This design was run with modified .lib files in place of the original ASAP7 PDK's. Gate delays, capacitances and power were changed (see the excerpt below), so these are not the results of the original ASAP7. The PDK's .lef, .gds and wire RC files are unchanged.

## src/rtl/traffic_monitor.sv

```systemverilog
// rtl/traffic_monitor.sv - lamp-bus conflict/sequence monitor with sticky fault and flash request
// Watches four 2-bit lamp codes, latches the first violation and holds flash until cleared.
module traffic_monitor #(
    parameter int TICK_DIV   = 50_000_000,
    parameter int MIN_YELLOW = 1,
    parameter int MAX_GREEN  = 5
) (
    input  logic       clk,
    input  logic       reset,
    input  logic [1:0] north,
    input  logic [1:0] east,
    input  logic [1:0] south,
    input  logic [1:0] west,
    input  logic       clear_fault,
    output logic       fault,
    output logic [2:0] fault_code,
    output logic [1:0] fault_dir,
    output logic       flash_req,
    output logic [7:0] cycle_count
);

    localparam int PW = (TICK_DIV > 1) ? $clog2(TICK_DIV) : 1;

    typedef enum logic [1:0] {S_WAIT, S_RUN, S_FAULT} state_t;

    state_t          state;
    logic [1:0]      code [4];
    logic [1:0]      prev [4];
    logic [4:0]      dur  [4];
    logic [PW-1:0]   presc;

    logic            tick;
    logic            anychg;
    logic            seq_en;
    logic            north_on;
    logic [2:0]      n_green;
    logic [3:0]      chg, is_inv, is_skip, is_ys, is_gl;
    logic [5:0]      d_end;
    logic            hit;
    logic [2:0]      hit_code;
    logic [1:0]      hit_dir;

    assign code[0] = north;
    assign code[1] = east;
    assign code[2] = south;
    assign code[3] = west;

    assign tick     = (presc == PW'(TICK_DIV - 1));
    assign seq_en   = (state == S_RUN);
    assign north_on = (prev[0] == 2'b00 || prev[0] == 2'b01) && code[0] == 2'b10;

    always_comb begin
        chg     = '0;
        is_inv  = '0;
        is_skip = '0;
        is_ys   = '0;
        is_gl   = '0;
        n_green = '0;
        d_end   = '0;
        for (int d = 0; d < 4; d++) begin
            chg[d]     = (code[d] != prev[d]);
            d_end      = {1'b0, dur[d]} + {5'b0, tick};
            n_green    = n_green + {2'b0, code[d] == 2'b10};
            is_inv[d]  = (code[d] == 2'b11);
            is_skip[d] = (prev[d] == 2'b10) && (code[d] == 2'b00);
            is_ys[d]   = (prev[d] == 2'b01) && chg[d] && (d_end < 6'(MIN_YELLOW));
            is_gl[d]   = (code[d] == 2'b10) && !chg[d] && tick && (dur[d] == 5'(MAX_GREEN));
        end
        anychg = |chg;
    end

    // Scan from weakest to strongest so the last match is lowest code, then lowest dir.
    always_comb begin
        hit      = 1'b0;
        hit_code = 3'd0;
        hit_dir  = 2'd0;
        for (int d = 3; d >= 0; d--)
            if (seq_en && is_gl[d]) begin hit = 1'b1; hit_code = 3'd5; hit_dir = 2'(d); end
        for (int d = 3; d >= 0; d--)
            if (seq_en && is_ys[d]) begin hit = 1'b1; hit_code = 3'd4; hit_dir = 2'(d); end
        for (int d = 3; d >= 0; d--)
            if (seq_en && is_skip[d]) begin hit = 1'b1; hit_code = 3'd3; hit_dir = 2'(d); end
        for (int d = 3; d >= 0; d--)
            if (is_inv[d]) begin hit = 1'b1; hit_code = 3'd2; hit_dir = 2'(d); end
        if (n_green > 3'd1) begin
            hit      = 1'b1;
            hit_code = 3'd1;
            hit_dir  = 2'd0;
        end
    end

    always_ff @(posedge clk) begin
        if (reset) begin
            state       <= S_WAIT;
            fault       <= 1'b0;
            fault_code  <= 3'd0;
            fault_dir   <= 2'd0;
            flash_req   <= 1'b0;
            cycle_count <= 8'd0;
            presc       <= '0;
            for (int d = 0; d < 4; d++) begin
                prev[d] <= 2'b00;
                dur[d]  <= 5'd0;
            end
        end else begin
            for (int d = 0; d < 4; d++) begin
                prev[d] <= code[d];
                if (chg[d])
                    dur[d] <= 5'd0;
                else if (tick && dur[d] != 5'd31)
                    dur[d] <= dur[d] + 5'd1;
            end
            // Any lamp change realigns the tick to the controller's phase boundary.
            if (anychg || tick)
                presc <= '0;
            else
                presc <= presc + 1'b1;

            case (state)
                S_WAIT: begin
                    if (hit) begin
                        state      <= S_FAULT;
                        fault      <= 1'b1;
                        flash_req  <= 1'b1;
                        fault_code <= hit_code;
                        fault_dir  <= hit_dir;
                    end else if (n_green != 3'd0) begin
                        state <= S_RUN;
                        presc <= '0;
                        for (int d = 0; d < 4; d++) dur[d] <= 5'd0;
                    end
                end
                S_RUN: begin
                    if (north_on)
                        cycle_count <= cycle_count + 8'd1;
                    if (hit) begin
                        state      <= S_FAULT;
                        fault      <= 1'b1;
                        flash_req  <= 1'b1;
                        fault_code <= hit_code;
                        fault_dir  <= hit_dir;
                    end
                end
                S_FAULT: begin
                    if (clear_fault) begin
                        state      <= S_WAIT;
                        fault      <= 1'b0;
                        flash_req  <= 1'b0;
                        fault_code <= 3'd0;
                        fault_dir  <= 2'd0;
                        presc      <= '0;
                        for (int d = 0; d < 4; d++) dur[d] <= 5'd0;
                    end
                end
                default: state <= S_WAIT;
            endcase
        end
    end

endmodule

```

## config.mk

```make
export PLATFORM = asap7
export DESIGN_NAME = traffic_monitor
export DESIGN_NICKNAME = d
export VERILOG_FILES = /design/src/rtl/traffic_monitor.sv
export SDC_FILE = /design/constraint.sdc
export NUM_CORES = 1
export LEC_CHECK = 0
export ABC_AREA = 1
export BC_NLDM_LIB_FILES = /design/modified/asap7sc7p5t_AO_RVT_FF_nldm_211120.lib /design/modified/asap7sc7p5t_INVBUF_RVT_FF_nldm_220122.lib /design/modified/asap7sc7p5t_OA_RVT_FF_nldm_211120.lib /design/modified/asap7sc7p5t_SIMPLE_RVT_FF_nldm_211120.lib /design/modified/asap7sc7p5t_SEQ_RVT_FF_nldm_220123.lib
export BUFFER_PORTS_ARGS = -buffer_cell BUFx4_ASAP7_75t_R
export CORE_MARGIN = 1
export CORE_UTILIZATION = 44
export CORNER = BC
export CTS_CLUSTER_DIAMETER = 50
export CTS_CLUSTER_SIZE = 12
export DETAILED_ROUTE_END_ITERATION = 10
export GPL_TIMING_DRIVEN = 0
export HOLD_SLACK_MARGIN = 15.0
export PLACE_DENSITY = 0.6
export SYNTH_ARGS = -nofsm -noshare
export SYNTH_HDL_FRONTEND = slang
export SYNTH_SLANG_ARGS = --single-unit
```

## constraint.sdc

```tcl
# times in ps, capacitances in fF
create_clock -name clk -period 790 [get_ports clk]
set_clock_uncertainty 5 [all_clocks]
set_input_delay 79 -clock clk [delete_from_list [all_inputs] [get_ports clk]]
set_output_delay 79 -clock clk [all_outputs]
set_load 1 [all_outputs]
```

## asap7_excerpts/config.mk

```make
# From asap7/config.mk (excerpt)
# A value set with ?= is a default, which the design's own settings replace.
export DONT_USE_CELLS          = *x1p*_ASAP7* *xp*_ASAP7*
export DONT_USE_CELLS          += SDF* ICG*
export MIN_ROUTING_LAYER       ?= M2
export MIN_CLK_ROUTING_LAYER   ?= M4
export MAX_ROUTING_LAYER       ?= M7
```

## asap7_excerpts/tech.lef

```lef
# From asap7/lef/asap7_tech_1x_201209.lef (excerpt)
LAYER M1
  TYPE ROUTING ;
  DIRECTION VERTICAL ;
  PITCH 0.036 ;
  WIDTH 0.018 ;
END M1
LAYER M2
  TYPE ROUTING ;
  DIRECTION HORIZONTAL ;
  WIDTH 0.018 ;
  PITCH 0.045 0.036 ;
END M2
LAYER M3
  TYPE ROUTING ;
  DIRECTION VERTICAL ;
  PITCH 0.036 ;
  WIDTH 0.018 ;
END M3
LAYER M4
  TYPE ROUTING ;
  DIRECTION HORIZONTAL ;
  PITCH 0.048 ;
  WIDTH 0.024 ;
END M4
LAYER M5
  TYPE ROUTING ;
  DIRECTION VERTICAL ;
  PITCH 0.048 ;
  WIDTH 0.024 ;
END M5
LAYER M6
  TYPE ROUTING ;
  DIRECTION HORIZONTAL ;
  PITCH 0.064 ;
  WIDTH 0.032 ;
END M6
LAYER M7
  TYPE ROUTING ;
  DIRECTION VERTICAL ;
  PITCH 0.064 ;
  WIDTH 0.032 ;
  TYPE ROUTING ;
  DIRECTION VERTICAL ;
END M7
# From asap7/lef/asap7sc7p5t_28_R_1x_220121a.lef (excerpt)
SITE asap7sc7p5t
  CLASS CORE ;
  SIZE 0.054 BY 0.270 ;
END asap7sc7p5t
```

## asap7_excerpts/setRC.tcl

```tcl
# From asap7/setRC.tcl (excerpt)
# kohm/um and fF/um, for estimates until the routed wires are extracted.
set_layer_rc -layer M2 -resistance 4.62311E-02 -capacitance 1.84542E-01
set_layer_rc -layer M3 -resistance 3.63251E-02 -capacitance 1.53955E-01
set_layer_rc -layer M4 -resistance 2.03083E-02 -capacitance 1.89434E-01
set_layer_rc -layer M5 -resistance 1.93005E-02 -capacitance 1.71593E-01
set_layer_rc -layer M6 -resistance 1.18619E-02 -capacitance 1.76146E-01
set_layer_rc -layer M7 -resistance 1.25311E-02 -capacitance 1.47030E-01
set_wire_rc -signal -resistance 3.23151E-02 -capacitance 1.73323E-01
set_wire_rc -clock -resistance 5.13971E-02 -capacitance 1.44549E-01
```

## asap7_excerpts/modified/cells.lib

```liberty
/* modified .lib: these are not the original PDK's values */
/* An excerpt, not the whole library; the values are the modified ones that the flow read. It holds,
   for a selection of cell families, the type with the most total area after synthesis of run 1.
   Some cells of the worst setup path after layout of run 1 are included. Delay tables are given for
   some arcs of that path, cut to the rows and columns near its slews and loads. Further tables are
   examples, with their first few index points only. Units and nominal conditions, the same in each
   file, are given once. Other cells, attributes and tables are omitted. */
/* /design/modified/asap7sc7p5t_AO_RVT_FF_nldm_211120.lib (modified) */
library (asap7sc7p5t_AO_RVT_FF_nldm_211120) {
  delay_model : table_lookup;
  capacitive_load_unit (1,ff);
  leakage_power_unit : "1pW";
  time_unit : "1ps";
  voltage_unit : "1V";
  nom_voltage : 0.77;
  lu_table_template (delay_template_7x7_x1) {
    variable_1 : input_net_transition;
    variable_2 : total_output_net_capacitance;
  }
  cell (AOI21x1_ASAP7_75t_R) {
    area : 0.11664;
    leakage_power () {
      value : 71.0975;
    }
    pin (Y) {
      direction : output;
      function : "(!A1 * !B) + (!A2 * !B)";
      max_capacitance : 23.04;
      timing () {
        related_pin : "A1";
        timing_sense : negative_unate;
        timing_type : combinational;
        cell_rise (delay_template_7x7_x1) {
          index_1 ("5, 10, 20");
          index_2 ("0.36, 0.72");
          values ( \
            "7.63922, 8.96559", \
            "8.84269, 10.3172", \
            "10.4892, 12.1871" \
          );
        }
      }
    }
    pin (A1) {
      direction : input;
      capacitance : 0.991832;
    }
    pin (A2) {
      direction : input;
      capacitance : 0.871816;
    }
    pin (B) {
      direction : input;
      capacitance : 0.993296;
    }
  }
}
/* /design/modified/asap7sc7p5t_INVBUF_RVT_FF_nldm_220122.lib (modified) */
library (asap7sc7p5t_INVBUF_RVT_FF_nldm_211120) {
  lu_table_template (delay_template_7x7_x1) {
    variable_1 : input_net_transition;
    variable_2 : total_output_net_capacitance;
  }
  cell (BUFx6f_ASAP7_75t_R) {
    area : 0.1458;
    leakage_power () {
      value : 305.288;
    }
    pin (Y) {
      direction : output;
      function : "A";
      max_capacitance : 184.32;
      timing () {
        related_pin : "A";
        timing_sense : positive_unate;
        timing_type : combinational;
        cell_fall (delay_template_7x7_x1) {
          index_1 ("5, 10, 20, 40");
          index_2 ("5.76, 11.52, 23.04");
          values ( \
            "14.0906, 16.9957, 22.1493", \
            "15.8831, 18.8097, 23.9529", \
            "19.1698, 22.0427, 27.1831", \
            "23.9454, 26.9516, 32.2028" \
          );
        }
      }
    }
    pin (A) {
      direction : input;
      capacitance : 1.15985;
    }
  }
  cell (INVx1_ASAP7_75t_R) {
    area : 0.04374;
    leakage_power () {
      value : 40.1179;
    }
    pin (Y) {
      direction : output;
      function : "!A";
      max_capacitance : 46.08;
    }
    pin (A) {
      direction : input;
      capacitance : 0.690553;
    }
  }
  cell (INVx3_ASAP7_75t_R) {
    area : 0.0729;
    pin (Y) {
      direction : output;
      function : "!A";
      max_capacitance : 92.16;
      timing () {
        related_pin : "A";
        timing_sense : negative_unate;
        timing_type : combinational;
        cell_rise (delay_template_7x7_x1) {
          index_1 ("40, 80");
          index_2 ("2.88, 5.76");
          values ( \
            "19.1181, 26.34", \
            "25.6708, 35.4308" \
          );
        }
      }
    }
    pin (A) {
      direction : input;
      capacitance : 1.97904;
    }
  }
}
/* /design/modified/asap7sc7p5t_OA_RVT_FF_nldm_211120.lib (modified) */
library (asap7sc7p5t_OA_RVT_FF_nldm_211120) {
  lu_table_template (delay_template_7x7_x1) {
    variable_1 : input_net_transition;
    variable_2 : total_output_net_capacitance;
  }
  cell (OA21x2_ASAP7_75t_R) {
    area : 0.10206;
    leakage_power () {
      value : 200.084;
    }
    pin (Y) {
      direction : output;
      function : "(A1 * B) + (A2 * B)";
      max_capacitance : 92.16;
    }
    pin (A1) {
      direction : input;
      capacitance : 0.599806;
    }
    pin (A2) {
      direction : input;
      capacitance : 0.629035;
    }
    pin (B) {
      direction : input;
      capacitance : 0.617231;
    }
  }
  cell (OAI21x1_ASAP7_75t_R) {
    area : 0.11664;
    pin (Y) {
      direction : output;
      function : "(!A1 * !A2) + (!B)";
      max_capacitance : 46.08;
      timing () {
        related_pin : "A1";
        timing_sense : negative_unate;
        timing_type : combinational;
        cell_rise (delay_template_7x7_x1) {
          index_1 ("20, 40, 80");
          index_2 ("2.88, 5.76, 11.52");
          values ( \
            "21.549, 30.4007, 47.861", \
            "27.8453, 38.1972, 55.735", \
            "36.6079, 49.9056, 70.7704" \
          );
        }
      }
    }
    pin (A1) {
      direction : input;
      capacitance : 1.20203;
    }
    pin (A2) {
      direction : input;
      capacitance : 1.04655;
    }
    pin (B) {
      direction : input;
      capacitance : 1.33752;
    }
  }
}
/* /design/modified/asap7sc7p5t_SIMPLE_RVT_FF_nldm_211120.lib (modified) */
library (asap7sc7p5t_SIMPLE_RVT_FF_nldm_250407) {
  lu_table_template (delay_template_7x7) {
    variable_1 : input_net_transition;
    variable_2 : total_output_net_capacitance;
  }
  power_lut_template (power_template_7x7) {
    variable_1 : input_transition_time;
    variable_2 : total_output_net_capacitance;
  }
  cell (AND3x1_ASAP7_75t_R) {
    area : 0.08748;
    cell_leakage_power : 119.937;
    leakage_power () {
      value : 119.937;
    }
    pin (Y) {
      direction : output;
      function : "(A * B * C)";
      max_capacitance : 46.08;
      timing () {
        related_pin : "A";
        timing_sense : positive_unate;
        timing_type : combinational;
        cell_rise (delay_template_7x7) {
          index_1 ("5, 10");
          index_2 ("0.72, 1.44, 2.88");
          values ( \
            "16.6758, 19.386, 24.0139", \
            "18.0052, 20.7004, 25.3211" \
          );
        }
      }
    }
    pin (A) {
      direction : input;
      capacitance : 0.483458;
    }
    pin (B) {
      direction : input;
      capacitance : 0.453211;
    }
    pin (C) {
      direction : input;
      capacitance : 0.477609;
    }
  }
  cell (FAx1_ASAP7_75t_R) {
    area : 0.20412;
    cell_leakage_power : 173.062;
    leakage_power () {
      value : 173.062;
    }
    pin (CON) {
      direction : output;
      function : "(!A * !B) + (!A * !CI) + (!B * !CI)";
      max_capacitance : 46.08;
      timing () {
        related_pin : "A";
        timing_sense : negative_unate;
        timing_type : combinational;
        cell_rise (delay_template_7x7) {
          index_1 ("5, 10");
          index_2 ("0.72, 1.44");
          values ( \
            "16.9958, 21.5695", \
            "18.6345, 23.2235" \
          );
        }
      }
    }
    pin (SN) {
      direction : output;
      function : "(A * B * !CI) + (A * !B * CI) + (!A * B * CI) + (!A * !B * !CI)";
      max_capacitance : 46.08;
    }
    pin (A) {
      direction : input;
      capacitance : 1.4303;
    }
    pin (B) {
      direction : input;
      capacitance : 1.56939;
    }
    pin (CI) {
      direction : input;
      capacitance : 1.1559;
    }
  }
  cell (NAND2x1_ASAP7_75t_R) {
    area : 0.08748;
    cell_leakage_power : 100.771;
    leakage_power () {
      value : 100.771;
    }
    pin (Y) {
      direction : output;
      function : "(!A) + (!B)";
      max_capacitance : 46.08;
      internal_power () {
        related_pin : "B";
        rise_power (power_template_7x7) {
          index_1 ("5, 10");
          index_2 ("0.72, 1.44");
          values ( \
            "0.176115, 0.19255", \
            "0.160627, 0.174886" \
          );
        }
      }
    }
    pin (A) {
      direction : input;
      capacitance : 0.841604;
    }
    pin (B) {
      direction : input;
      capacitance : 0.842829;
    }
  }
  cell (NAND2x2_ASAP7_75t_R) {
    area : 0.1458;
    pin (Y) {
      direction : output;
      function : "(!A) + (!B)";
      max_capacitance : 92.16;
      timing () {
        related_pin : "B";
        timing_sense : negative_unate;
        timing_type : combinational;
        cell_rise (delay_template_7x7) {
          index_1 ("10, 20, 40");
          index_2 ("2.88, 5.76");
          values ( \
            "11.1465, 15.5972", \
            "14.3909, 19.334", \
            "18.9843, 25.4726" \
          );
        }
      }
    }
    pin (A) {
      direction : input;
      capacitance : 1.63729;
    }
    pin (B) {
      direction : input;
      capacitance : 1.73297;
    }
  }
  cell (NOR2x1_ASAP7_75t_R) {
    area : 0.08748;
    cell_leakage_power : 74.3141;
    leakage_power () {
      value : 74.3141;
    }
    pin (Y) {
      direction : output;
      function : "(!A * !B)";
      max_capacitance : 46.08;
      internal_power () {
        related_pin : "B";
        rise_power (power_template_7x7) {
          index_1 ("5, 10, 20");
          index_2 ("0.72, 1.44");
          values ( \
            "0.343838, 0.351785", \
            "0.335004, 0.341593", \
            "0.333443, 0.336786" \
          );
        }
      }
    }
    pin (A) {
      direction : input;
      capacitance : 0.871552;
    }
    pin (B) {
      direction : input;
      capacitance : 0.883352;
    }
  }
  cell (NOR2x2_ASAP7_75t_R) {
    area : 0.1458;
    pin (Y) {
      direction : output;
      function : "(!A * !B)";
      max_capacitance : 92.16;
      timing () {
        related_pin : "B";
        timing_sense : negative_unate;
        timing_type : combinational;
        cell_rise (delay_template_7x7) {
          index_1 ("10, 20, 40");
          index_2 ("1.44, 2.88");
          values ( \
            "9.94887, 12.7407", \
            "12.3125, 16.0107", \
            "15.4843, 20.2782" \
          );
        }
      }
    }
    pin (A) {
      direction : input;
      capacitance : 1.68665;
    }
    pin (B) {
      direction : input;
      capacitance : 1.78126;
    }
  }
  cell (OR3x1_ASAP7_75t_R) {
    area : 0.08748;
    pin (Y) {
      direction : output;
      function : "(A) + (B) + (C)";
      max_capacitance : 46.08;
      timing () {
        related_pin : "C";
        timing_sense : positive_unate;
        timing_type : combinational;
        cell_fall (delay_template_7x7) {
          index_1 ("20, 40");
          index_2 ("1.44, 2.88, 5.76");
          values ( \
            "22.4006, 26.2347, 32.8883", \
            "24.7724, 28.7173, 35.465" \
          );
        }
      }
    }
    pin (A) {
      direction : input;
      capacitance : 0.647158;
    }
    pin (B) {
      direction : input;
      capacitance : 0.607055;
    }
    pin (C) {
      direction : input;
      capacitance : 0.639805;
    }
  }
  cell (OR4x1_ASAP7_75t_R) {
    area : 0.10206;
    cell_leakage_power : 71.7046;
    leakage_power () {
      value : 71.7046;
    }
    pin (Y) {
      direction : output;
      function : "(A) + (B) + (C) + (D)";
      max_capacitance : 46.08;
    }
    pin (A) {
      direction : input;
      capacitance : 0.650361;
    }
    pin (B) {
      direction : input;
      capacitance : 0.607509;
    }
    pin (C) {
      direction : input;
      capacitance : 0.606211;
    }
    pin (D) {
      direction : input;
      capacitance : 0.624139;
    }
  }
  cell (XOR2x2_ASAP7_75t_R) {
    area : 0.16038;
    cell_leakage_power : 285.473;
    leakage_power () {
      value : 285.473;
    }
    pin (Y) {
      direction : output;
      function : "(A * !B) + (!A * B)";
      max_capacitance : 92.16;
      timing () {
        related_pin : "A";
        timing_sense : non_unate;
        timing_type : combinational;
        cell_rise (delay_template_7x7) {
          index_1 ("5, 10, 20");
          index_2 ("1.44, 2.88, 5.76");
          values ( \
            "22.2974, 24.7928, 29.0408", \
            "23.7137, 26.2132, 30.4603", \
            "26.177, 28.6785, 32.9283" \
          );
        }
      }
    }
    pin (A) {
      direction : input;
      capacitance : 0.896243;
    }
    pin (B) {
      direction : input;
      capacitance : 0.973566;
    }
  }
}
/* /design/modified/asap7sc7p5t_SEQ_RVT_FF_nldm_220123.lib (modified) */
library (asap7sc7p5t_SEQ_RVT_FF_nldm_220123) {
  lu_table_template (delay_template_7x7) {
    variable_1 : input_net_transition;
    variable_2 : total_output_net_capacitance;
  }
  power_lut_template (passive_power_template_7x1) {
    variable_1 : input_transition_time;
  }
  cell (DFFHQNx1_ASAP7_75t_R) {
    area : 0.2916;
    leakage_power () {
      value : 143.163;
    }
    pin (QN) {
      direction : output;
      function : "IQN";
      max_capacitance : 46.08;
      timing () {
        related_pin : "CLK";
        timing_sense : non_unate;
        timing_type : rising_edge;
        cell_fall (delay_template_7x7) {
          index_1 ("10, 20");
          index_2 ("2.88, 5.76");
          values ( \
            "72.8306, 87.8023", \
            "77.4103, 92.3869" \
          );
        }
      }
    }
    pin (CLK) {
      direction : input;
      capacitance : 0.53245;
      internal_power () {
        when : "(!D * !QN)";
        fall_power (passive_power_template_7x1) {
          index_1 ("5, 10, 20");
          values ( \
            "0.540154, 0.535794, 0.531913" \
          );
        }
      }
    }
    pin (D) {
      direction : input;
      capacitance : 0.633777;
    }
    ff (IQN,IQNN) {
      clocked_on : "CLK";
      next_state : "!D";
    }
  }
}
```

# results with the modified .lib
# Use of the excerpt's cells after synthesis of run 1
# synth_cell_usage
cell	n	total_area_um2
DFFHQNx1	70	20.412
NOR2x1	70	6.124
NAND2x1	67	5.861
INVx1	96	4.199
AND3x1	37	3.237
XOR2x2	17	2.726
AOI21x1	20	2.333
OA21x2	20	2.041
OAI21x1	17	1.983
NAND2x2	8	1.166
OR4x1	10	1.021
OR3x1	7	0.612
BUFx6f	4	0.583
NOR2x2	4	0.583
FAx1	1	0.204
INVx3	2	0.146
types not in the excerpt (16)	122	13.326
all cells	572	66.558

# Slew, load and delay along the final worst setup path of run 1
# With extracted wires. A load is pins plus wire; the timer also models wire resistance, so a delay can differ from the table's value at that load.
# layout_path_start
kind	register to register
launch_clock_arrival_ps	50.1
# layout_arcs
cell	arc	edge_in_out	input_wire_delay_ps	input_transition_ps	fanout	output_load_fF	cell_delay_ps	out_arrival_ps
DFFHQNx1	CLK->QN	rise->fall	0.0	19.6	4	5.13	88.6	138.7
INVx3	A->Y	fall->rise	0.6	62.4	5	4.80	28.4	167.7
NOR2x2	B->Y	rise->fall	0.3	36.4	7	6.91	27.1	195.1
NAND3x1	B->Y	fall->rise	2.3	45.5	1	1.00	22.9	220.3
NOR2x1	B->Y	rise->fall	0.1	23.0	2	2.76	20.8	241.2
OAI21x1	A1->Y	fall->rise	0.6	27.2	2	3.15	24.6	266.5
NAND2x2	B->Y	rise->fall	0.3	32.9	4	4.83	16.2	282.9
OR3x1	C->Y	fall->fall	0.3	22.6	2	1.78	23.5	306.8
OR4x1	A->Y	fall->fall	0.2	12.9	1	1.34	23.3	330.4
BUFx6f	A->Y	fall->fall	0.1	11.9	9	13.48	19.0	349.6
NAND2x2	B->Y	fall->rise	2.7	19.0	4	4.08	16.0	368.2
NOR2x1	A->Y	rise->fall	0.2	22.8	1	1.86	19.6	388.0
NOR2x2	B->Y	fall->rise	0.1	22.1	1	0.67	10.6	398.7
# layout_capture
arrival_time_ps	398.8
required_time_ps	821.3
setup_slack_ps	422.5

# results with the modified .lib
==> key figures, run 1 <==
Finish
  – # fillers: 830
  – Commonest non-fill, non-tap cell in the layout: INVx1
  – Layout Nets: 620
  – Share of cells above drive strength 1: 24.31%
  – N_diodes: 0
  – Util after Layout: 49.64%
  – Area grow syn2layout: 11.08%
  – Most frequent cells in the layout: 96 x INVx1, 70 x NOR2x1, 70 x DFFHQNx1

STA
  – TNS Setup: 0 ps
  – FMAX: 2.721 GHz
  – Final Critical Period: 367.5 ps
  – Endpoints failing hold: 0
  – WHS: 34.97 ps
  – RSZ-0062 raised after global routing: false
  – Worst slew pin tran: 115.6 ps
  – Final period utilization: 46.51%
  – Setup violations, final: 0
  – Max-slew violations: 0
  – Worst slew margin: 63.89%

Clocking
  – CTS-repair resized insts: 0
  – Clk Latency, worst-skew pair: 51 ps
  – CTS tree: done
  – Clk slew on worst S/H paths: 21 ps
  – Post-CTS Setup Inserts: 0
  – CTS Sinks: 70
  – CTS root buf: BUFx4
  – H-tree Lvls: 3
  – Hold-fix buffers, CTS: 0
  – Clock buffer depth: 2
  – CTS buffer count: 9

Routing
  – WL final: 1230 um
  – Wire length on M4: 64 um
  – Drt first-iter violations: 100
  – DR vias: 4598
  – # DRC: 0
  – DR vias/cell: 6.541
  – Post-DRT Antenna Nets: 0
  – DR pass1 iterations: 4
  – M3 Routed Length: 561 um
  – WL M2: 565 um
  – DR WL/cell: 1.750 um

Setup path
  – WS Path Type: reg -> reg
  – Critical path buffer and inverter count: 2
  – R2R setup slack: 423 ps
  – Largest driver fanout on the critical path: 9
  – WP data arrival: 399 ps
  – Slowest-stage cell, CP: DFFHQNx1
  – R2r worst-path depth: 12
  – WP depth: 12
  – CP required: 821 ps
  – Reg-to-Reg End: dur[0][3]
  – Worst Setup SP: state[1]
  – Max incr delay on CP: 89 ps
  – Setup crit end: dur[0][3]
  – Crit Reg-Reg Startpoint: state[1]
  – CP Cell Sequence: INVx3 -> NOR2x2 -> NAND3x1 -> NOR2x1 -> OAI21x1 -> NAND2x2 -> OR3x1 -> OR4x1 -> BUFx6f -> NAND2x2 -> NOR2x1 -> NOR2x2
  – CP delay by family, top: simple AND/OR/NAND/NOR gates
  – CP startpoint kind: register
  – Critical Path End Type: register

Synth
  – Mapped Cells: 572
  – Yosys top cell area share: 30.67%
  – Yosys warns: 1
  – Leading post-synthesis cells by cell area: DFFHQNx1 31%, NOR2x1 9.2%, NAND2x1 8.8%
  – Largest area contributor in the netlist: DFFHQNx1
  – Synthesized Nets: 584
  – Syn Area/Cell: 0.1164 um2
  – Cell Area, Synth: 66.56 um2
  – Synth Register Bits: 70
  – Synth cell types: 32
  – Post-synthesis sequential area ratio: 30.67%

Placed design
  – Routability cong.: 0.5712
  – Port Buf Inserts: 25
  – Post-detail-place hpwl: 977.4 um

Die
  – IO Pins: 26
  – Initial core utilization: 44.69%
  – Die width: 14.30 um
  – Core area: 148.9 um2
  – Cell Rows: 45
  – Total Die Area: 204.5 um2
  – Die Height: 14.30 um

Worst hold path
  – Hold wc startpoint: east[1]
  – HP Class: in -> reg

Status
  – Status: complete, no violations

Global route
  – Pin count of the biggest net entering global routing: 14
  – Vias in the first global route: 4451
  – Total global-route track usage: 7.568%
  – GRT overflow: 0
  – Global-route wire length before repair: 2015 um

Power and ir drop
  – Max VDD drop: 0.7659 mV
  – Leakage: 0.06306 uW
  – Power per cell area: 3123 nW/um2

Flow run
  – # Max-Cap Violations: 0
worst register-to-register path: cells and delay by family (launching register included):
kind | cells | stage delay, ps
DFF | 1 | 89
buffers and inverters | 2 | 48
AOI/OAI and AO/OA | 1 | 25
and+or+nand+nor | 9 | 187
worst min-delay path by stage:
stage	end	slack (ps)	cells after the start
3_3_place_gp	presc[0]	56	1
2_1_floorplan	presc[0]	55	1
3_5_place_dp	presc[0]	57	1
4_1_cts	prev[2][1]	34	2
6_report	prev[1][1]	35	2
5_1_grt	prev[2][1]	33	2
sequential cells by signal, summed over array words and instances (netlist names):
| signal | cells |
|---|---|
| dur | 20 |
| cycle_count | 8 |
| fault_dir | 2 |
| state | 2 |
| fault_code | 3 |
| flash_req | 1 |
| presc | 26 |
| prev | 8 |
routing by layer:
layer | up-vias | share of wire (%) | GRT usage, %
M7 | - | 0 | 0
M6 | 0 | 0 | 0
M5 | 0 | 3.1 | 2.850
M4 | 36 | 5.2 | 1.606
M3 | 153 | 46 | 13.94
M2 | 2496 | 46 | 18.52
M1 | 1913 | - | -
through the flow:
| stage | power, uW | cell area (um2) | setup WS [ps] | cells |
|---|---|---|---|---|
| floorplan | 134.9 | 66.56 | 423.6 | 572 |
| global placement | 142.5 | 71.73 | 371.6 | 687 |
| detailed placement | 142.7 | 71.73 | 371.5 | 687 |
| CTS | 233.1 | 73.94 | 424.2 | 703 |
| global route | 238.9 | 73.94 | 407.4 | 703 |
| finish | 230.9 | 73.94 | 422.5 | 703 |
cells by family after synthesis:
kind of cell	share of synthesized area [%]
simple gates	41.86
buf+inv	8.302
compound gates	13.56
flops	30.67
xor+xnor	5.301
fa+ha+maj	0.3067
where the power goes:
group | switching, uW | leakage [uW] | internal, uW | total, uW
Sequential | 2.59 | 0.0109 | 101 | 103
Combinational | 22.7 | 0.0502 | 12.8 | 35.6
Clock | 55.5 | 0.00196 | 36.5 | 92.1
Total | 80.9 | 0.0631 | 150 | 231
cells in the mapped netlist:
cell      count
OR2x2        10
FAx1          1
OR4x1        10
AO32x1        1
NAND3x1      14
INVx3         2
AO21x1       21
BUFx6f        4
OR5x1         4
AND4x1       22
AND5x1        1
BUFx2         5
NAND2x1      67
AO22x1        1
OR3x1         7
OAI21x1      17
NOR3x2        1
INVx1        96
OA21x2       20
NOR2x2        4
NAND3x2       1
XNOR2x2       5
AND2x2       22
INVx2         4
DFFHQNx1     70
NOR2x1       70
AND3x1       37
AOI21x1      20
NOR3x1        5
OA211x2       5
XOR2x2       17
NAND2x2       8
cell type report:
cell class	instances	area, um2	share of cell area (%)
Buffer	9	0.9477	1.282
Timing Repair Buffer	25	2.552	3.451
Tap cell	90	2.624	3.550
Inverter	102	4.578	6.192
Sequential cell	70	20.41	27.61
Multi-Input combinational cell	391	40.62	54.94
Clock buffer	11	1.560	2.110
Clock inverter	5	0.6415	0.8677
Note: power is estimated with default switching activity, not from simulation.
==> run 2: changes to the inputs <==
--- a/config.mk
+++ b/config.mk
@@ -16,7 +16,7 @@
 export DETAILED_ROUTE_END_ITERATION = 10
 export GPL_TIMING_DRIVEN = 0
 export HOLD_SLACK_MARGIN = 15.0
-export PLACE_DENSITY = 0.6
+export PLACE_DENSITY = 0.62
 export SYNTH_ARGS = -nofsm -noshare
 export SYNTH_HDL_FRONTEND = slang
 export SYNTH_SLANG_ARGS = --single-unit
==> constraint.sdc (replaced) <==
# times in ps, capacitances in fF
create_clock -name clk -period 300 [get_ports clk]
set_clock_uncertainty 5 [all_clocks]
set_input_delay 30 -clock clk [delete_from_list [all_inputs] [get_ports clk]]
set_output_delay 30 -clock clk [all_outputs]
set_load 1 [all_outputs]
# results with the modified .lib
==> run 2 against run 1 <==
Against the previous run:
- the run now ends with negative setup slack unresolved
- worst hold slack worse by 15 ps
- first-iteration DRC count fell by 38%
- non-clock buffer count is 80 higher
- die area unchanged
- clock-buffer cell count stayed put
- sequential share of layout area down 2.8 points
- register-to-register slack got worse by 460 ps
- critical endpoint is now presc[24]
- power grew to 2.7 times the previous value
- combinational power grew to 3.4 times the previous value
==> key figures, run 2 (synthesized netlist as in run 1, its figures left out) <==
Routing
  – DR vias: 5059
  – DR pass1 iterations: 3
  – WL final: 1362 um
  – DR WL/cell: 1.737 um
  – M3 Routed Length: 676 um
  – Max Used Layer: M5
  – DR vias/cell: 6.453
  – WL M2: 557 um
  – Wire length on M4: 98 um
  – Drt first-iter violations: 62
  – # DRC: 0
  – Post-DRT Antenna Nets: 0

Clocking
  – Clk Latency, worst-skew pair: 52 ps
  – H-tree Lvls: 3
  – CTS Sinks: 70
  – Clock buffer depth: 2
  – Clk slew on worst S/H paths: 20 ps
  – CTS root buf: BUFx4
  – CTS tree: done
  – CTS buffer count: 9

Die
  – Die Height: 14.30 um
  – IO Pins: 26
  – Total Die Area: 204.5 um2
  – Cell Rows: 45
  – Die width: 14.30 um
  – Initial core utilization: 44.69%
  – Core area: 148.9 um2

STA
  – Worst slew pin tran: 111.7 ps
  – Worst slew margin: 65.11%
  – RSZ-0062 raised after global routing: true
  – Final period utilization: 112.0%
  – FMAX: 2.977 GHz
  – Setup violations, final: 54
  – PnR worst setup slack: -35.93 ps
  – Final Critical Period: 335.9 ps
  – Endpoints failing hold: 0
  – Max-slew violations: 0

Finish
  – Most frequent cells in the layout: 92 x INVx1, 67 x DFFHQNx1, 62 x NOR2x1
  – Util after Layout: 55.43%
  – Final Instance Count excl. Fillers: 784
  – Commonest non-fill, non-tap cell in the layout: INVx1
  – Layout Nets: 701
  – Multi-input gate area: 42.24 um2
  – Largest register FFs: 26
  – # fillers: 803
  – Largest Register: presc
  – Share of cells above drive strength 1: 36.89%
  – N_diodes: 0
  – Area grow syn2layout: 24.03%
  – Post-route cell area: 82.55 um2
  – Register area: 20.46 um2
  – Biggest regs: presc: 26 flops, dur: 20 flops

Global route
  – Global-route wire length before repair: 2208 um
  – GRT overflow: 0
  – Vias in the first global route: 4732
  – Total global-route track usage: 8.369%
  – Pin count of the biggest net entering global routing: 14

Placed design
  – Routability cong.: 0.5461
  – Worst slack, placed: -70.31 ps
  – Post-detail-place hpwl: 964.6 um
  – Placed cells: 687
  – Port Buf Inserts: 25
  – Placed Instance Area: 72.33 um2

Setup path
  – Slowest-stage cell, CP: DFFHQNx2
  – Critical path buffer and inverter count: 3
  – Max incr delay on CP: 77 ps
  – Critical Path End Type: register
  – WP data arrival: 369 ps
  – CP required: 333 ps
  – CP startpoint kind: register
  – Largest driver fanout on the critical path: 7
  – CP delay by family, top: simple AND/OR/NAND/NOR gates
  – CP Cell Sequence: INVx2 -> NAND2x2 -> OR4x1 -> INVx2 -> AND3x1 -> OAI21x1 -> NAND2x2 -> NOR3x2 -> NAND3x2 -> BUFx6f -> NAND2x2 -> AO21x1 -> NOR2x1
  – Critical Path Most Common Cell: NAND2x2
  – WS Path Type: reg -> reg

Power and ir drop
  – Max VDD drop: 2.225 mV
  – Leakage: 0.07583 uW
  – Power per cell area: 7447 nW/um2
  – Power, Total: 614.7 uW

Status
  – Status: finished, violations left
  – Failing checks: negative setup slack

Flow run
  – # Max-Cap Violations: 0

Worst hold path
  – HP Class: in -> reg
==> run 2: power by group <==
group / switching (uW) / internal, uW / leakage, uW
logic: 71.6 / 48.1 / 0.0632
clock network: 150 / 74.4 / 0.00158
registers: 5.68 / 265 / 0.0110
total: 227 / 388 / 0.0758
==> run 2: final timing paths <==
| check | startpoint | to | slack, ps | cells after the start |
|---|---|---|---|---|
| worst max-delay path | state[0] | presc[24] | -36 | 13 |
| worst min-delay path | reset | fault_code[0] | 20 | 4 |
| worst min register to register | cycle_count[1] | cycle_count[1] | 59 | 2 |
| worst max register to register | state[0] | presc[24] | -36 | 13 |
==> run 2: layer usage <==
metal	global-route usage (%)	vias up
M1	-	2071
M2	19.09	2726
M3	16.50	221
M4	2.734	41
M5	2.292	0
M6	0	0
M7	0	-
==> run 2: through the flow <==
step,hold WS [ps],setup TNS (ps)
2_1_floorplan,21.61,-1072
3_3_place_gp,45.34,-2863
3_5_place_dp,45.30,-2877
4_1_cts,17.65,-1108
5_1_grt,18.72,-1761
6_report,20.10,-1318
==> run 2: what timing repair did <==
action | CTS | global route
cloned | 2 | 1
setup endpoints to repair | 56 | 55
setup buffers | 43 | 11
pin swaps | 26 | 23
hold buffers | 26 | 0
hold endpoints to repair | 13 | 0
resized for setup | 20 | 21
==> run 2: layout make-up <==
class	instances	area share (%)
sequential	70	24.78
buffer	8	0.9714
tap	90	3.179
timing repair buffer	106	11.92
clock inverter	5	0.8478
clock buffer	11	1.466
inverter	102	5.669
multi-input combinational	392	51.17
==> run 2: worst register-to-register path, stage delays in order (launching register included) <==
cell and delay [ps]:
DFFHQNx2 77, INVx2 16, NAND2x2 16, OR4x1 32
INVx2 12, AND3x1 21, OAI21x1 13, NAND2x2 19
NOR3x2 21, NAND3x2 22, BUFx6f 19, NAND2x2 13
AO21x1 28, NOR2x1 10
==> run 3: changes to the inputs <==
--- a/config.mk
+++ b/config.mk
@@ -15,8 +15,9 @@
 export CTS_CLUSTER_SIZE = 12
 export DETAILED_ROUTE_END_ITERATION = 10
 export GPL_TIMING_DRIVEN = 0
-export HOLD_SLACK_MARGIN = 15.0
+export HOLD_SLACK_MARGIN = 2.0
 export PLACE_DENSITY = 0.62
+export SKIP_LAST_GASP = 1
 export SYNTH_ARGS = -nofsm -noshare
 export SYNTH_HDL_FRONTEND = slang
 export SYNTH_SLANG_ARGS = --single-unit
==> constraint.sdc (replaced) <==
# times in ps, capacitances in fF
create_clock -name clk -period 305 [get_ports clk]
set_clock_uncertainty 5 [all_clocks]
set_input_delay 30.5 -clock clk [delete_from_list [all_inputs] [get_ports clk]]
set_output_delay 30.5 -clock clk [all_outputs]
set_load 1 [all_outputs]
# results with the modified .lib
==> run 3 against run 2 <==
Against the previous run:
- the run still ends with negative setup slack unresolved
- global-route usage shrank 0.20 points
- critical path depth grew 1
- worst hold slack lost 14 ps
- cell count grew 0.13%
- via count grew 0.34%
- flip-flop and latch count is the same
- sequential share of layout area shrank 0.39 points
- design area grew 1.7%
- power shrank 0.81%
- register-to-register slack gained 2 ps
- critical path type unchanged
==> key figures, run 3 (synthesized netlist as in run 1, its figures left out) <==
STA
  – FMAX: 2.954 GHz
  – PnR worst setup slack: -33.53 ps
  – RSZ-0062 raised after global routing: true
  – Endpoints failing hold: 0
  – Worst slew pin tran: 123.7 ps
  – Worst slew margin: 61.34%
  – Setup violations, final: 56
  – Final period utilization: 111.0%
  – TNS Setup: -1263 ps
  – Final Critical Period: 338.5 ps
  – Max-slew violations: 0

Power and ir drop
  – Leakage: 0.07940 uW
  – Max VDD drop: 2.124 mV
  – Power per cell area: 7264 nW/um2

Setup path
  – CP delay by family, top: simple AND/OR/NAND/NOR gates
  – CP startpoint kind: register
  – WS Path Type: reg -> reg
  – Max incr delay on CP: 77 ps
  – CP required: 335 ps
  – CP Cell Sequence: BUFx3 -> NAND2x2 -> BUFx6f -> NOR2x2 -> AND5x2 -> OAI21x1 -> NAND2x2 -> BUFx3 -> OR3x1 -> OR4x1 -> BUFx6f -> NAND2x2 -> NOR2x1 -> NOR2x2
  – WP data arrival: 369 ps
  – Critical Path Most Common Cell: NAND2x2
  – Critical Path End Type: register
  – Critical path buffer and inverter count: 4
  – Largest driver fanout on the critical path: 7
  – Slowest-stage cell, CP: DFFHQNx2

Finish
  – Biggest regs: presc: 26 flops, dur: 20 flops
  – Multi-input gate area: 42.84 um2
  – Layout Nets: 702
  – Largest register FFs: 26
  – Final Instance Count excl. Fillers: 785
  – N_diodes: 0
  – # fillers: 801
  – Post-route cell area: 83.94 um2
  – Share of cells above drive strength 1: 38.42%
  – Register area: 20.47 um2
  – Most frequent cells in the layout: 90 x INVx1, 66 x DFFHQNx1, 62 x NAND2x1
  – Commonest non-fill, non-tap cell in the layout: INVx1
  – Largest Register: presc
  – Area grow syn2layout: 26.11%

Global route
  – GRT overflow: 0
  – M4 Resource Use GR: 1.568%
  – Most Used Layer, Global Route: M2
  – M2 Use GR: 19.59%
  – Pin count of the biggest net entering global routing: 13
  – Global-route wire length before repair: 2170 um
  – Routing usage on M3: 15.72%
  – Vias in the first global route: 4623
  – Total global-route track usage: 8.165%

Die
  – Initial core utilization: 44.69%
  – Die width: 14.30 um
  – Core area: 148.9 um2
  – IO Pins: 26
  – Total Die Area: 204.5 um2
  – Cell Rows: 45
  – Die Height: 14.30 um

Placed design
  – Placed cells: 687
  – Routability cong.: 0.5688
  – Placed Instance Area: 72.33 um2
  – Post-detail-place hpwl: 956.5 um
  – Port Buf Inserts: 25

Routing
  – DR vias: 5076
  – DR vias/cell: 6.466
  – WL final: 1335 um
  – DR pass1 iterations: 3
  – # DRC: 0
  – DR WL/cell: 1.701 um
  – Post-DRT Antenna Nets: 0
  – Drt first-iter violations: 113

Status
  – Failing checks: negative setup slack
  – Status: finished, violations left

Clocking
  – H-tree Lvls: 3
  – Clk slew on worst S/H paths: 20 ps
  – CTS buffer count: 9
  – Clock buffer depth: 2
  – CTS Sinks: 70
  – Clk Latency, worst-skew pair: 51 ps
  – CTS root buf: BUFx4
  – CTS tree: done

Worst hold path
  – HP Class: in -> reg

Flow run
  – # Max-Cap Violations: 0
==> run 3: cell count changes in the layout (fill, tap and decap cells not counted), moves of 3 or more <==
cell and change:
BUFx2 -16, NOR2x2 +4, AND3x1 -3, NOR2x1 -4, BUFx3 +13
==> run 3: layout make-up <==
| type | instances | area share [%] |
|---|---|---|
| Buffer | 8 | 0.9554 |
| Clock buffer | 12 | 1.772 |
| Clock inverter | 4 | 0.3995 |
| Inverter | 102 | 5.663 |
| Multi-Input combinational cell | 392 | 51.03 |
| Sequential cell | 70 | 24.39 |
| Tap cell | 90 | 3.127 |
| Timing Repair Buffer | 107 | 12.66 |
==> run 3: final timing paths <==
path,startpoint,to,slack (ps),cells after the start
setup / recovery,state[1],dur[0][3],-34,14
hold / removal,west[0],prev[3][0],6,4
setup reg to reg,state[1],dur[0][3],-34,14
hold reg to reg,dur[0][4],dur[0][4],59,1
==> run 3: report_power, final <==
| part | total [uW] | switching [uW] | internal [uW] | leakage [uW] |
|---|---|---|---|---|
| Sequential | 267 | 5.77 | 261 | 0.0111 |
| Clock | 224 | 139 | 85.5 | 0.00173 |
| Combinational | 119 | 70.2 | 48.3 | 0.0666 |
==> run 3: through the flow <==
stage               setup WS, ps  utilization (%)  power, uW  hold WS (ps)
floorplan                 -30.93                -      351.1         22.11
global placement          -67.16            48.57      370.9         45.18
detailed placement        -67.24            48.57      371.3         45.21
CTS                       -29.90            54.42      608.7         3.668
global route              -43.49            56.36      630.2         4.917
finish                    -33.53            56.36      609.7         5.801
==> run 3: metal layers <==
layer  wire length, um  vias up
M1                   -     2073
M5                  36        0
M4                  76       39
M3                 643      192
M6                   0        0
M2                 578     2772
M7                   0        -
==> run 3: what timing repair did <==
action / 4_1_cts / 5_1_grt
gates resized for setup: 27 / 23
setup endpoints to repair: 55 / 55
endpoints found under the hold margin: 8 / 0
hold buffers: 10 / 0
gates cloned: 3 / 0
setup buffers: 51 / 20
pin swaps: 34 / 23
==> run 3: worst min-delay path: stages <==
cell    delay, ps
BUFx2          11
BUFx4          20
INVx2          11
NOR2x1         10
